## config.mk

```make
export PLATFORM = asap7
export DESIGN_NAME = uart_rx_os
export DESIGN_NICKNAME = d
export VERILOG_FILES = /design/src/rtl/uart_rx_os.sv
export SDC_FILE = /design/constraint.sdc
export NUM_CORES = 1
export LEC_CHECK = 0
export CAP_MARGIN = 5
export CORE_ASPECT_RATIO = 0.5
export CORE_UTILIZATION = 41
export CORNER = BC
export DETAILED_ROUTE_END_ITERATION = 12
export DONT_BUFFER_PORTS = 1
export GPL_TIMING_DRIVEN = 0
export PLACE_DENSITY = 0.69
export SLEW_MARGIN = 20
export SYNTH_ARGS = -nofsm -noshare
export SYNTH_HDL_FRONTEND = slang
export SYNTH_SLANG_ARGS = --single-unit
export TNS_END_PERCENT = 30
```

## constraint.sdc

```tcl
# times in ps, capacitances in fF
create_clock -name i_clk -period 190 [get_ports i_clk]
set_input_delay 9.5 -clock i_clk [delete_from_list [all_inputs] [get_ports i_clk]]
set_output_delay 9.5 -clock i_clk [all_outputs]
set_load 10 [all_outputs]
```

## src/rtl/uart_rx_os.sv

```systemverilog
// uart_rx_os
//   Oversampling UART receiver for 8N1 / 8E1 / 8O1 frames (DATA_W data bits,
//   LSB first). The asynchronous i_rx pin is synchronised and then sampled on
//   each i_tick, where i_tick is an OS x baud clock enable. Each bit is decided
//   by a 3-sample majority vote around its centre. Every completed frame gives
//   one o_rx_valid pulse, along with the frame-error, parity-error and break
//   flags for that frame.
//
// Ports
//   i_clk         system clock
//   i_rstn        asynchronous active-low reset
//   i_tick        OS x baud enable, one i_clk cycle wide
//   i_en          receiver enable; when low, returns to IDLE
//   i_parity_en   a parity bit follows the data bits
//   i_parity_odd  1 = odd parity, 0 = even parity
//   i_rx          serial input, asynchronous, idle high
//   o_rx_data     last received data word, held until the next frame completes
//   o_rx_valid    one-cycle pulse when a frame completes
//   o_frame_err   stop bit sampled low (only meaningful with o_rx_valid)
//   o_parity_err  parity mismatch (only meaningful with o_rx_valid)
//   o_break       one-cycle pulse: all-zero data and a zero stop bit
//   o_busy        receiver is not idle
module uart_rx_os #(
    parameter int OS          = 16,
    parameter int DATA_W      = 8,
    parameter int SYNC_STAGES = 2
) (
    input  logic              i_clk,
    input  logic              i_rstn,
    input  logic              i_tick,
    input  logic              i_en,
    input  logic              i_parity_en,
    input  logic              i_parity_odd,
    input  logic              i_rx,
    output logic [DATA_W-1:0] o_rx_data,
    output logic              o_rx_valid,
    output logic              o_frame_err,
    output logic              o_parity_err,
    output logic              o_break,
    output logic              o_busy
);

    localparam int CW = $clog2(OS);
    localparam int BW = $clog2(DATA_W + 1);

    localparam logic [CW-1:0] START_LAST = CW'(OS / 2 - 1);
    localparam logic [CW-1:0] BIT_LAST   = CW'(OS - 1);
    localparam logic [BW-1:0] LAST_BIT   = BW'(DATA_W - 1);

    typedef enum logic [2:0] {
        IDLE,
        START,
        DATA,
        PARITY,
        STOP,
        BRK_WAIT
    } state_t;

    state_t state, state_n;

    logic [SYNC_STAGES-1:0] sync_q;
    logic                   rx_s;
    logic                   rx_q;
    logic [1:0]             vote_q;
    logic                   maj;

    logic [CW-1:0]     s_cnt, s_cnt_n;
    logic [BW-1:0]     bit_cnt, bit_cnt_n;
    logic [DATA_W-1:0] shreg, shreg_n;
    logic              perr_q, perr_n;

    logic [DATA_W-1:0] data_n;
    logic              valid_n, ferr_n, pe_n, brk_n;

    // Input synchroniser and one-cycle delayed copy used for edge detection.
    always_ff @(posedge i_clk or negedge i_rstn) begin
        if (!i_rstn) begin
            sync_q <= '1;
            rx_q   <= 1'b1;
        end else begin
            sync_q <= {sync_q[SYNC_STAGES-2:0], i_rx};
            rx_q   <= rx_s;
        end
    end

    assign rx_s = sync_q[SYNC_STAGES-1];

    // The two most recent tick samples. Because they are taken on every tick,
    // at a decision tick they are exactly the samples from s_cnt-2 and s_cnt-1.
    // Together with the live rx_s they make up the three-sample vote window.
    always_ff @(posedge i_clk or negedge i_rstn) begin
        if (!i_rstn) begin
            vote_q <= '1;
        end else if (i_tick) begin
            vote_q <= {vote_q[0], rx_s};
        end
    end

    assign maj = (vote_q[1] & vote_q[0]) | (vote_q[1] & rx_s) | (vote_q[0] & rx_s);

    // State register.
    always_ff @(posedge i_clk or negedge i_rstn) begin
        if (!i_rstn) begin
            state <= IDLE;
        end else begin
            state <= state_n;
        end
    end

    // Counters, shift register and the registered frame outputs.
    always_ff @(posedge i_clk or negedge i_rstn) begin
        if (!i_rstn) begin
            s_cnt        <= '0;
            bit_cnt      <= '0;
            shreg        <= '0;
            perr_q       <= 1'b0;
            o_rx_data    <= '0;
            o_rx_valid   <= 1'b0;
            o_frame_err  <= 1'b0;
            o_parity_err <= 1'b0;
            o_break      <= 1'b0;
        end else begin
            s_cnt        <= s_cnt_n;
            bit_cnt      <= bit_cnt_n;
            shreg        <= shreg_n;
            perr_q       <= perr_n;
            o_rx_data    <= data_n;
            o_rx_valid   <= valid_n;
            o_frame_err  <= ferr_n;
            o_parity_err <= pe_n;
            o_break      <= brk_n;
        end
    end

    // Next-state logic and next values for the frame outputs.
    always_comb begin
        state_n   = state;
        s_cnt_n   = s_cnt;
        bit_cnt_n = bit_cnt;
        shreg_n   = shreg;
        perr_n    = perr_q;
        data_n    = o_rx_data;
        valid_n   = 1'b0;
        ferr_n    = 1'b0;
        pe_n      = 1'b0;
        brk_n     = 1'b0;

        if (!i_en) begin
            state_n   = IDLE;
            s_cnt_n   = '0;
            bit_cnt_n = '0;
        end else begin
            case (state)
                IDLE: begin
                    if (rx_q && !rx_s) begin
                        state_n = START;
                        s_cnt_n = '0;
                    end
                end

                START: begin
                    if (i_tick) begin
                        if (s_cnt == START_LAST) begin
                            s_cnt_n = '0;
                            if (maj) begin
                                state_n = IDLE;
                            end else begin
                                state_n   = DATA;
                                bit_cnt_n = '0;
                            end
                        end else begin
                            s_cnt_n = s_cnt + CW'(1);
                        end
                    end
                end

                DATA, PARITY, STOP: begin
                    if (i_tick) begin
                        if (s_cnt == BIT_LAST) begin
                            s_cnt_n = '0;
                            case (state)
                                DATA: begin
                                    shreg_n   = {maj, shreg[DATA_W-1:1]};
                                    bit_cnt_n = bit_cnt + BW'(1);
                                    if (bit_cnt == LAST_BIT) begin
                                        state_n = i_parity_en ? PARITY : STOP;
                                    end
                                end
                                PARITY: begin
                                    perr_n  = ((^shreg) ^ maj) != i_parity_odd;
                                    state_n = STOP;
                                end
                                default: begin
                                    valid_n = 1'b1;
                                    data_n  = shreg;
                                    ferr_n  = ~maj;
                                    pe_n    = perr_q & i_parity_en;
                                    brk_n   = ~maj & (shreg == '0);
                                    state_n = maj ? IDLE : BRK_WAIT;
                                end
                            endcase
                        end else begin
                            s_cnt_n = s_cnt + CW'(1);
                        end
                    end
                end

                BRK_WAIT: begin
                    if (rx_s) begin
                        state_n = IDLE;
                    end
                end

                default: begin
                    state_n = IDLE;
                end
            endcase
        end
    end

    assign o_busy = (state != IDLE);

endmodule
```

# Word level (Yosys, flattened, before mapping)
# Index checks and enable logic that the tools add are counted.
[totals]
ff_bits = 37
input_bits = 7
output_inout_bits = 13
word_cells = 107
[op_classes]
n_addsub = 2
eq_ne = 20
muxes = 48
n_bitwise = 10
reduce_logical = 14
[op_table]
columns = ["op", "n"]
rows = [
  ["$mux 4", 13],
  ["$mux 3", 10],
  ["$ne 3x3->1 const B", 8],
  ["$mux 1", 20],
  ["$reduce_and 5->1", 3],
  ["$reduce_and 7->1", 2],
  ["$pmux 3 s4", 1],
  ["$pmux 4 s3", 1],
  ["$add 4x1->4 const B", 2],
  ["$eq 4x3->1 const B", 2],
  ["$logic_not 8->1", 1],
  ["$pmux 4 s2", 1],
  ["$reduce_xor 8->1", 1],
  ["$eq 3x2->1 const B", 2],
  ["$eq 3x3->1 const B", 2],
  ["$pmux 3 s2", 1],
  ["$and 1x1->1", 5],
  ["$eq 4x4->1 const B", 1],
  ["$ne 4x1->1 const B", 1],
  ["$ne 4x4->1 const B", 1],
  ["$reduce_and 4->1", 1],
  ["$eq 3x1->1 const B", 1],
  ["$logic_not 3->1", 1],
  ["$ne 3x1->1 const B", 1],
  ["10 further kinds", 12],
]

# Longest topological paths before layout
# Gate-level depths: netlist of the first run.
[depth]
ltp_word = 10
depth_mapped = 8
depth_no_buf = 6

# Worst setup path after synthesis of the first run
# No wires, ideal clock.
[synth_path]
path_kind = "reg2reg"
from = "register state[1]"
to = "register bit_cnt[3]"
setup_ps = 14.7
t_arrival_ps = 193.2
required_ps = 175.3
slack_ps = -17.9
stages_incl_launch_ff = 7
path_buffers = 1
synth_period_minus_slack_ps = 207.9
cell_sequence = "DFFASRHQNx1 BUFx2 AO32x2 AND2x4 OR4x2 NOR2x1 AO22x2"
[synth_between]
elab_chain_cells = 4
word_cells_on_any_way = 15
cone_classes = "eq/ne: 11; mux: 2; reduce/logical: 2"
[synth_rtl]
columns = ["element", "line", "source"]
rows = [
  ["start, declared", "59", "state_t state, state_n;"],
  ["start signal, assigned", "106", "state <= state_n;"],
  ["$eq 3x2->1 (tied with other cells)", "153, 181", ""],
  ["$reduce_or 3->1", "153", "case (state)"],
  ["$ne 3x1->1 (no source line) (tied with other cells)", "-", ""],
  ["$reduce_and 7->1 (no source line) / $mux 4 (equally long branches)", "-", ""],
  ["end signal, assigned", "124", "bit_cnt <= bit_cnt_n;"],
  ["end, declared", "68", "logic [BW-1:0] bit_cnt, bit_cnt_n;"],
]
# Several ways; a longest one is shown, not always the timed one.
# A chain may end at the register's enable or synchronous reset.

# Worst setup path in the final report of the first run
[layout_path]
from = "register state[0]"
to = "register state[2]"
[layout_between]
elab_chain_cells = 6
word_cells_on_any_way = 20
cone_classes = "eq/ne: 12; mux: 5; reduce/logical: 3"
[layout_rtl]
columns = ["element", "line", "source"]
rows = [
  ["$eq 3x2->1", "153, 181", ""],
  ["$pmux 3 s2", "181", "case (state)"],
  ["$mux 3", "179", "if (s_cnt == BIT_LAST) begin"],
  ["$mux 3", "178", "if (i_tick) begin"],
  ["$pmux 3 s4", "153", ""],
  ["$mux 3", "148", "if (!i_en) begin"],
]
# Several ways; a longest one is shown, not always the timed one. The select of a mux whose other input is x is not followed.

==> results of run 1 <==
## worst reg2reg max path: cells and delay by family (launching register included)
family / cells / stage delay, ps
flops: 1 / 44
compound gates: 3 / 60
buf+inv: 2 / 39
simple gates: 3 / 49
## power breakdown
part / internal [mW] / switching (mW)
Combinational: 0.268 / 0.274
Sequential: 0.250 / 0.0234
Clock: 0.0927 / 0.105
## state kept, by name, summed over array words and instances (netlist names), 2 cells and up
name	cells
s_cnt	4
sync_q	2
o_rx_data	8
bit_cnt	4
vote_q	2
state	3
shreg	8
## per-stage QoR
step                      cell area, sq um  TNS (ps)  setup slack, ps  utilization
after global placement                32.7      -372            -21.2        0.459
final                                 36.0     -89.6            -14.9        0.506
after floorplan                       31.4      -121            -10.2            -
after detailed placement              32.7      -404            -23.2        0.459
after global routing                  36.0      -158            -19.7        0.506
after CTS                             35.7     -79.1            -13.6        0.501
## timing repair
action,4_1_cts,5_1_grt
endpoints found under the hold margin,43,2
setup buffers,10,2
pin swaps,6,3
resized for setup,2,3
hold buffers,17,1
endpoints found under the setup margin,30,19
## path summary, 6_finish.rpt
kind | startpoint | to | cells past startpoint
worst min register to register | sync_q[0] | sync_q[1] | 1
worst max register to register | state[0] | state[2] | 8
min in group asynchronous | i_rstn | o_rx_data[3] | 3
max in group asynchronous | i_rstn | vote_q[1] | 3
worst max-delay path | state[0] | state[2] | 8
worst min-delay path | i_tick | vote_q[1] | 4
## logic make-up after synthesis
group                      after synthesis
and+or+nand+nor                         68
AOI/OAI and AO/OA                       51
buffers and inverters                   37
DFF                                     37
xor gates and xnor gates                 9
adders and majority gates                1
other                                    1
## routing by layer
metal  share of wire  up-vias  track usage  routed length, microns
M5             0.030        0       0.0171                      15
M3              0.50       88        0.110                     248
M2              0.39     1068        0.122                     196
M7                 0        -            0                       0
M6                 0        0            0                       0
M4             0.072       18       0.0181                      36
M1                 -      773            -                       -
## placed cells by master (no fill, tap or decap), types with 2 or more instances in the layout
master        n
OA211x2       3
OAI21x1       2
AND2x4        4
AND4x1        3
AO21x1        8
NAND2x1      19
AOI21x1      12
INVx1        30
AO22x2        2
BUFx6f        2
AND2x2       15
AND4x2        2
OA21x2       19
BUFx3        13
DFFASRHQNx1  37
TIEHIx1      37
XNOR2x2       8
OR3x1         3
AND3x1        5
OR2x2         4
OAI22x1       2
NOR2x1        5
OR4x1         2
BUFx2        18
BUFx4         5
## cell type report
class | instances | area, sq um
Tap cell | 44 | 1.28
Buffer | 5 | 0.642
Clock buffer | 6 | 0.685
Fill cell | 373 | 35.2
Inverter | 31 | 1.37
Sequential cell | 37 | 14.0
Multi-Input combinational cell | 129 | 13.8
Timing Repair Buffer | 30 | 2.42
Clock inverter | 2 | 0.160
Tie cell | 37 | 1.62
==> results.md, run 1 <==
| Stage | Item | Reported |
| --- | --- | --- |
| synthesis | Area fraction of the dominant cell type after synthesis | 0.471 |
| layout | Net count of the finished layout | 283 |
| sta | Measured slew at the worst slew-check pin | 133 ps |
| synthesis | Number of register bits inferred by synthesis | 37 |
| placement | Dpl hpwl | 342 microns |
| global routing | Vias in the first global route | 1,859 |
| sta | Hold Worst Slack | 3.62 ps |
| synthesis | Per-instance average area after synthesis | 0.146 sq um |
| floorplanning | Initial Util | 0.418 |
| layout | Layout area overhead | 21.1% |
| sta | Hold Violations, Final | 0 |
| synthesis | Synth area leaders | DFFASRHQNx1 47%, OA21x2 6.5%, NAND2x1 5.9% |
| setup path | Master of the slowest instance on the critical path | DFFASRHQNx1 |
| min path | Path class of the lowest-slack min-delay path | primary input to flop |
| sta | Max Clock Skew | 2.23 ps |
| setup path | Largest fanout of any net on the critical path | 7 |
| global routing | Largest net degree at the start of global routing | 38 |
| clock network | Clock buffer count from CTS | 5 |
| drt | Wire length after detailed routing | 497 microns |
| run | Maximum Capacitance Violations | 0 |
| synthesis | Largest family of logic cells by synthesized area | simple AND/OR/NAND/NOR gates |
| drt | Overall via count from detail_route | 1,947 |
| placement | RD Place Congestion | 0.542 |
| floorplanning | CORE AREA | 71.2 sq um |
| global routing | Global-route wire length before repair | 813 microns |
| sta | Count of pins over their slew limit | 0 |
| synthesis | Top cells by instance count after synthesis | 37 x DFFASRHQNx1, 31 x INVx1, 20 x NAND2x1 |
| setup path | Maximum cell stage delay along the critical path | 44 ps |
| drt | Vias per Instance | 6.07 |
| global routing | Gr ovfl total | 0 |
| clock network | CTS root buffer | BUFx4 |
| power and ir drop | Overall power consumption | 1.01 mW |
| layout | Number of inserted diodes | 0 |
| drt | First-pass iteration count of the detailed router | 4 |
| sta | Maximum operating frequency | 4880 MHz |
| synthesis | Simple-gate share of the synthesized area | 0.215 |
| synthesis | Area share of fa/ha/maj cells after synthesis | 0.00441 |
| setup path | R2r setup slk | -15 ps |
| synthesis | Area share of xor/xnor cells in the synthesized design | 0.0485 |
| floorplanning | Total number of placement rows | 22 |
| clock network | H-tree levels | 2 |
| drt | Detailed-route wire length per cell | 1.55 microns |
| sta | Time the worst path needs with I/O delays and setup | 205 ps |
| synthesis | Post-synthesis compound-gate area fraction | 0.190 |
| drt | Remaining DRCs | 0 |
| status | Failing checks | setup timing |
| synthesis | Unique cell type count in the Yosys netlist | 34 |
| placement | Buffers added on ports | 0 |
| setup path | Crit end category | flop |
| floorplanning | # IOs | 20 |
| synthesis | Number of instances in the synthesized netlist | 204 |
| floorplanning | Total Die Area | 113 sq um |
| power and ir drop | Pleak | 19.4 nW |
| synthesis | Fraction of the yosys area taken by sequential cells | 0.471 |
| power and ir drop | Maximum resistive drop on vdd | 7730 uV |
| clock network | TritonCTS clock tree | built |
| setup path | Crit Path Category | flop to flop |
| synthesis | Cell with the most instances after synthesis | DFFASRHQNx1 |
| power and ir drop | Ratio of total power to cell area | 28,100 nW/um^2 |
| layout | Final instance count without filler cells | 321 |
| synthesis | Syn. warnings | 1 |
| synthesis | Library cell occupying the most area in the post-synthesis netlist | DFFASRHQNx1 |
| floorplanning | Chip height | 8.03 microns |
| sta | Minimum setup slack in the final design | -14.9 ps |
| layout | Share of cells above drive strength 1 | 0.394 |
| setup path | Crit path DAT | 233 ps |
| placement | Post-placement cell count | 284 |
| clock network | Maximum count of clock buffers along a single path | 2 |
| drt | Initial drt markers | 15 |
| setup path | Worst-path cell chain | BUFx10 -> AND3x1 -> OA211x2 -> AO211x2 -> OR4x1 -> BUFx3 -> NAND2x1 -> OA21x2 |
| setup path | CP bufs+invs | 2 |
| sta | Final period util | 1.08 |
| clock network | Post-CTS clock slew at the launch and capture registers of the worst setup and hold paths | 17 ps |
| synthesis | Prevailing post-synth register cell | DFFASRHQNx1 |
| synthesis | Share of synthesized registers carrying an async set or reset | 1.00 |
| setup path | Critical path startpoint category | flop |
| setup path | Critical path required time | 218 ps |
| setup path | Category of cells accounting for the largest share of critical-path delay | compound AO/OA/AOI/OAI gates |
| clock network | Number of clock sinks | 37 |
| sta | Worst slew margin relative to its limit | 0.584 |
| sta | RSZ-0062 raised after global routing | yes |
| global routing | All-layer global routing usage | 0.0546 |
| floorplanning | Die X | 14.1 microns |
| status | Result of the run | finished with violations |
| synthesis | Synthesized area | 29.8 sq um |
| drt | Antenna-violating nets left | 0 |
| clock network | Insertion delay to the later sink of the worst-skew pair | 41 ps |
| sta | Number of failing setup endpoints in the final timing report | 8 |
No activity file was read; power rests on OpenSTA's default activity.
==> run 2, diff against run 1 <==
--- a/config.mk
+++ b/config.mk
@@ -5,14 +5,15 @@
 export SDC_FILE = /design/constraint.sdc
 export NUM_CORES = 1
 export LEC_CHECK = 0
+export ABC_AREA = 1
 export CAP_MARGIN = 5
 export CORE_ASPECT_RATIO = 0.5
-export CORE_UTILIZATION = 41
+export CORE_UTILIZATION = 50
 export CORNER = BC
 export DETAILED_ROUTE_END_ITERATION = 12
 export DONT_BUFFER_PORTS = 1
 export GPL_TIMING_DRIVEN = 0
-export PLACE_DENSITY = 0.69
+export PLACE_DENSITY = 0.79
 export SLEW_MARGIN = 20
 export SYNTH_ARGS = -nofsm -noshare
 export SYNTH_HDL_FRONTEND = slang
==> results.md, run 2 <==
| Stage | Item | Reported |
| --- | --- | --- |
| status | Result of the run | finished, final reports clean |
| clock network | TritonCTS clock tree | built |
| synthesis | Synth area leaders | DFFASRHQNx1 41%, OAI21x1 6.8%, NOR2x1 6.7% |
| layout | Largest regs | o_rx_data: 8 flops, shreg: 8 flops |
| floorplanning | # IOs | 20 |
| drt | Remaining DRCs | 0 |
| floorplanning | Total Die Area | 107 sq um |
| layout | Net count of the finished layout | 320 |
| synthesis | Unique cell type count in the Yosys netlist | 28 |
| power and ir drop | Ratio of total power to cell area | 25,000 nW/um^2 |
| sta | Worst slew margin relative to its limit | 0.620 |
| setup path | Critical path startpoint category | flop |
| setup path | Critical path required time | 219 ps |
| synthesis | Per-instance average area after synthesis | 0.145 sq um |
| synthesis | Prevailing post-synth register cell | DFFASRHQNx1 |
| power and ir drop | Pleak | 23.5 nW |
| floorplanning | Initial Util | 0.519 |
| synthesis | Syn. warnings | 1 |
| floorplanning | Die X | 13.7 microns |
| clock network | Insertion delay to the later sink of the worst-skew pair | 41 ps |
| global routing | Global-route wire length before repair | 905 microns |
| synthesis | Top cells by instance count after synthesis | 37 x DFFASRHQNx1, 32 x INVx1, 26 x NOR2x1 |
| sta | Measured slew at the worst slew-check pin | 122 ps |
| power and ir drop | Maximum resistive drop on vdd | 7530 uV |
| drt | M2 wire length | 194 microns |
| layout | # fillers | 308 |
| placement | Dpl hpwl | 396 microns |
| sta | Number of failing setup endpoints in the final timing report | 0 |
| layout | Final design area excluding fillers | 41.0 sq um |
| setup path | Crit path DAT | 216 ps |
| synthesis | Share of synthesized registers carrying an async set or reset | 1.00 |
| drt | Vias per Instance | 6.09 |
| synthesis | Cell with the most instances after synthesis | DFFASRHQNx1 |
| global routing | Largest net degree at the start of global routing | 38 |
| drt | Antenna-violating nets left | 0 |
| drt | Detailed-route wire length per cell | 1.50 microns |
| synthesis | Library cell occupying the most area in the post-synthesis netlist | DFFASRHQNx1 |
| drt | M3 routed WL | 278 microns |
| global routing | Vias in the first global route | 2,080 |
| drt | First-pass iteration count of the detailed router | 2 |
| layout | Number of inserted diodes | 0 |
| synthesis | Number of instances in the synthesized netlist | 235 |
| drt | Wire length after detailed routing | 534 microns |
| sta | Hold Violations, Final | 0 |
| clock network | Maximum count of clock buffers along a single path | 2 |
| global routing | All-layer global routing usage | 0.0651 |
| drt | Length of routed M4 wiring | 41 microns |
| power and ir drop | Pint | 0.532 mW |
| sta | Maximum operating frequency | 5350 MHz |
| sta | Time the worst path needs with I/O delays and setup | 187 ps |
| clock network | Number of clock sinks | 37 |
| power and ir drop | Fraction of power consumed by the clock network | 0.193 |
| placement | RD Place Congestion | 0.546 |
| synthesis | Fraction of the yosys area taken by sequential cells | 0.411 |
| global routing | Gr ovfl total | 0 |
| clock network | Post-CTS clock slew at the launch and capture registers of the worst setup and hold paths | 16 ps |
| layout | Share of cells above drive strength 1 | 0.288 |
| setup path | Crit Path Category | flop to flop |
| placement | Placed inst area | 37.1 sq um |
| layout | Commonest non-fill, non-tap cells in the layout | 37 x DFFASRHQNx1, 37 x TIEHIx1, 32 x INVx1, 26 x NOR2x1, 21 x NAND2x1 |
| clock network | Clock buffer count from CTS | 5 |
| synthesis | Number of register bits inferred by synthesis | 37 |
| layout | Layout area overhead | 20.1% |
| floorplanning | CORE AREA | 65.8 sq um |
| min path | Path class of the lowest-slack min-delay path | primary input to flop |
| placement | Buffers added on ports | 0 |
| sta | Count of pins over their slew limit | 0 |
| sta | Max Clock Skew | 2.22 ps |
| power and ir drop | Comb pwr share | 0.564 |
| layout | Final core occ | 0.623 |
| floorplanning | Total number of placement rows | 21 |
| setup path | Largest fanout of any net on the critical path | 7 |
| clock network | H-tree levels | 2 |
| sta | Final period util | 0.983 |
| power and ir drop | Sequential Power Share | 0.243 |
| synthesis | Area fraction of the dominant cell type after synthesis | 0.411 |
| power and ir drop | Overall power consumption | 1.02 mW |
| drt | Overall via count from detail_route | 2,163 |
| run | Maximum Capacitance Violations | 0 |
| setup path | Crit end category | flop |
| clock network | CTS root buffer | BUFx4 |
| floorplanning | Chip height | 7.84 microns |
| power and ir drop | Net switching component of the power | 0.492 mW |
| drt | Initial drt markers | 26 |
| sta | RSZ-0062 raised after global routing | yes |
| power and ir drop | Switching part of the total | 0.480 |
| synthesis | Synthesized area | 34.1 sq um |
## run 2: worst paths after layout
kind	start	to	slack, ps	depth (start not counted)
min in group asynchronous	i_rstn	shreg[5]	2	2
worst min-delay path	i_rx	sync_q[0]	1	4
max in group asynchronous	i_rstn	sync_q[0]	138	2
worst max-delay path	state[2]	state[0]	3	7
worst max register to register	state[2]	state[0]	3	7
worst min register to register	sync_q[0]	sync_q[1]	32	1
## run 2: layer usage
metal,GRT usage,vias up,part of all wire
M6,0,0,0
M3,0.144,102,0.52
M2,0.136,1178,0.36
M1,-,859,-
M5,0.0228,0,0.036
M4,0.0152,24,0.077
M7,0,-,0
## run 2: layout make-up
cell class | instances | area [sq um] | area share
tie | 37 | 1.62 | 0.0395
buffer | 4 | 0.583 | 0.0142
clock inverter | 1 | 0.0729 | 0.00178
sequential | 37 | 14.0 | 0.342
tap | 42 | 1.22 | 0.0299
clock buffer | 6 | 0.744 | 0.0181
multi-input combinational | 153 | 17.7 | 0.433
inverter | 40 | 2.03 | 0.0494
timing repair buffer | 35 | 2.97 | 0.0725
## run 2: through the flow
step                hold slack (ps)  std cells  setup TNS (ps)  setup slack, ps
global placement              -7.00        313            -231            -24.5
floorplan                     -16.3        271           -91.6            -12.3
global route                   1.08        355           -2.20           -0.676
CTS                           0.618        345               0            0.792
detailed placement            -7.82        313            -249            -25.6
finish                         1.05        355               0             3.19
## run 2: cell families after synthesis
family	Yosys count	synth area share
flops	37	0.411
compound gates	52	0.164
buf+inv	44	0.0756
simple gates	91	0.301
other cells	1	0.00128
xor+xnor	10	0.0470
## run 2: what timing repair did
action	CTS	global route
setup endpoints to repair	22	9
resized for setup	1	2
endpoints found under the hold margin	51	1
hold buffers	13	1
pin swaps	6	9
setup buffers	12	9
## run 2: power by group through the flow
stage / clock, mW / sequential, mW / combinational (mW)
final: 0.198 / 0.249 / 0.577
after CTS: 0.200 / 0.249 / 0.541
after floorplan: 0 / 0.264 / 0.441
after detailed placement: 0 / 0.267 / 0.474
after global placement: 0 / 0.266 / 0.468
after global routing: 0.209 / 0.250 / 0.597
## run 2: worst max-delay path: stages, from the launching register on
cell,delay [ps]
DFFASRHQNx1,44
BUFx6f,19
NAND3x2,31
NAND3x2,14
BUFx3,18
NAND3x2,21
OAI21x1,12
NAND2x1,11
==> run 3, diff against run 2 <==
--- a/config.mk
+++ b/config.mk
@@ -13,6 +13,7 @@
 export DETAILED_ROUTE_END_ITERATION = 12
 export DONT_BUFFER_PORTS = 1
 export GPL_TIMING_DRIVEN = 0
+export HOLD_SLACK_MARGIN = 15.0
 export PLACE_DENSITY = 0.79
 export SLEW_MARGIN = 20
 export SYNTH_ARGS = -nofsm -noshare
==> constraint.sdc (replaced) <==
# times in ps, capacitances in fF
create_clock -name i_clk -period 190 [get_ports i_clk]
set_input_delay 9.5 -clock i_clk [delete_from_list [all_inputs] [get_ports i_clk]]
set_output_delay 9.5 -clock i_clk [all_outputs]
set_load 1 [all_outputs]
==> results.md, run 3 (synthesis results as in run 2) <==
| Stage | Item | Reported |
| --- | --- | --- |
| run | Maximum Capacitance Violations | 0 |
| layout | Share of cells above drive strength 1 | 0.335 |
| sta | Number of failing setup endpoints in the final timing report | 0 |
| clock network | Insertion delay to the later sink of the worst-skew pair | 42 ps |
| setup path | Worst-path cell chain | INVx6 -> BUFx3 -> AOI21x1 -> NAND3x2 -> NAND2x2 -> NOR2x2 -> NAND3x1 -> NAND2x1 |
| floorplanning | Initial Util | 0.519 |
| placement | Buffers added on ports | 0 |
| drt | Detailed-route wire length per cell | 1.52 microns |
| setup path | Crit Path Category | flop to flop |
| drt | Remaining DRCs | 0 |
| global routing | Global-route wire length before repair | 976 microns |
| sta | Hold Violations, Final | 0 |
| drt | Overall via count from detail_route | 2,315 |
| sta | Final period util | 0.991 |
| layout | Final design area excluding fillers | 42.4 sq um |
| floorplanning | Total Die Area | 107 sq um |
| setup path | Crit path DAT | 218 ps |
| power and ir drop | Pleak | 24.1 nW |
| placement | RD Place Congestion | 0.547 |
| clock network | CTS root buffer | BUFx4 |
| placement | Placed inst area | 36.9 sq um |
| power and ir drop | Overall power consumption | 1.00 mW |
| power and ir drop | Maximum resistive drop on vdd | 7860 uV |
| floorplanning | Chip height | 7.84 microns |
| layout | Layout area overhead | 24.3% |
| floorplanning | CORE AREA | 65.8 sq um |
| layout | Largest regs | o_rx_data: 8 flops, shreg: 8 flops |
| layout | Commonest non-fill, non-tap cells in the layout | 37 x DFFASRHQNx1, 37 x TIEHIx1, 36 x BUFx2, 32 x INVx1, 26 x NOR2x1 |
| setup path | R2r setup slk | 2 ps |
| clock network | Maximum count of clock buffers along a single path | 2 |
| sta | RSZ-0062 raised after global routing | yes |
| layout | Net count of the finished layout | 341 |
| placement | Dpl hpwl | 399 microns |
| setup path | Master of the slowest instance on the critical path | DFFASRHQNx1 |
| sta | Maximum operating frequency | 5310 MHz |
| floorplanning | Total number of placement rows | 21 |
| setup path | Crit end category | flop |
| status | Result of the run | finished, final reports clean |
| layout | Final core occ | 0.645 |
| sta | Time the worst path needs with I/O delays and setup | 188 ps |
| drt | First-pass iteration count of the detailed router | 4 |
| sta | Worst slew margin relative to its limit | 0.677 |
| layout | Number of inserted diodes | 0 |
| global routing | Vias in the first global route | 2,157 |
| setup path | Maximum cell stage delay along the critical path | 57 ps |
| min path | Path class of the lowest-slack min-delay path | primary input to flop |
| setup path | Critical path startpoint category | flop |
| clock network | TritonCTS clock tree | built |
| clock network | H-tree levels | 2 |
| floorplanning | # IOs | 20 |
| power and ir drop | Ratio of total power to cell area | 23,600 nW/um^2 |
| floorplanning | Die X | 13.7 microns |
| global routing | Largest net degree at the start of global routing | 33 |
| sta | Count of pins over their slew limit | 0 |
| setup path | Largest fanout of any net on the critical path | 7 |
| sta | Max Clock Skew | 2.92 ps |
| setup path | Critical path required time | 220 ps |
| drt | Vias per Instance | 6.16 |
| sta | Measured slew at the worst slew-check pin | 103 ps |
| global routing | All-layer global routing usage | 0.0698 |
| clock network | Number of clock sinks | 37 |
| drt | Antenna-violating nets left | 0 |
| clock network | Clock buffer count from CTS | 5 |
| global routing | Gr ovfl total | 0 |
| drt | Initial drt markers | 32 |
| drt | Wire length after detailed routing | 571 microns |
| clock network | Post-CTS clock slew at the launch and capture registers of the worst setup and hold paths | 17 ps |
[run 3: per-layer routing]
layer,share of wire,wire [microns],GRT usage,vias to the layer above
M1,-,-,-,901
M2,0.37,213,0.150,1281
M3,0.52,299,0.156,111
M4,0.072,41,0.0163,22
M5,0.032,18,0.0179,0
M6,0,0,0,0
M7,0,0,0,-
[run 3: area by class of cell]
class	count	area [sq um]
Tap cell	42	1.22
Fill cell	286	23.4
Sequential cell	37	14.0
Clock inverter	1	0.0875
Timing Repair Buffer	56	4.37
Tie cell	37	1.62
Clock buffer	6	0.685
Buffer	4	0.583
Inverter	40	2.03
Multi-Input combinational cell	153	17.8
[run 3: worst paths after layout]
path | from | endpoint | cells past startpoint
max | state[2] | state[0] | 8
min | i_tick | vote_q[1] | 6
max reg2reg | state[2] | state[0] | 8
min reg2reg | sync_q[0] | sync_q[1] | 1
max in group asynchronous | i_rstn | bit_cnt[0] | 6
min in group asynchronous | i_rstn | sync_q[0] | 6
[run 3: through the flow]
step	setup slack [ps]	TNS, ps	instances	hold WS [ps]
after floorplan	-7.25	-53.5	271	-16.3
after global placement	-19.2	-174	313	-6.95
after detailed placement	-22.7	-211	313	-8.49
after CTS	-0.959	-0.959	369	-3.28
after global routing	-1.66	-9.67	376	16.3
final	1.78	0	376	16.9
[run 3: timing repair]
| action | 4_1_cts | 5_1_grt |
|---|---|---|
| pin swaps | 7 | 18 |
| setup endpoints to repair | 23 | 9 |
| endpoints found under the hold margin | 61 | 11 |
| resized for setup | 0 | 7 |
| hold buffers | 34 | 3 |
| setup buffers | 15 | 4 |
[run 3: critical path, delay by kind of cell, from the launching register on]
family | cells | cell delay [ps]
flip-flops | 1 | 57
buffers and inverters | 2 | 30
AND/OR/NAND/NOR | 5 | 72
AO/OA/AOI/OAI | 1 | 12
[run 3: power by group]
group          switching [mW]  internal, mW  leakage, nW
combinational           0.357         0.203         19.4
sequential             0.0188         0.233         4.05
clock                  0.0986        0.0900        0.598
total                   0.475         0.525         24.1
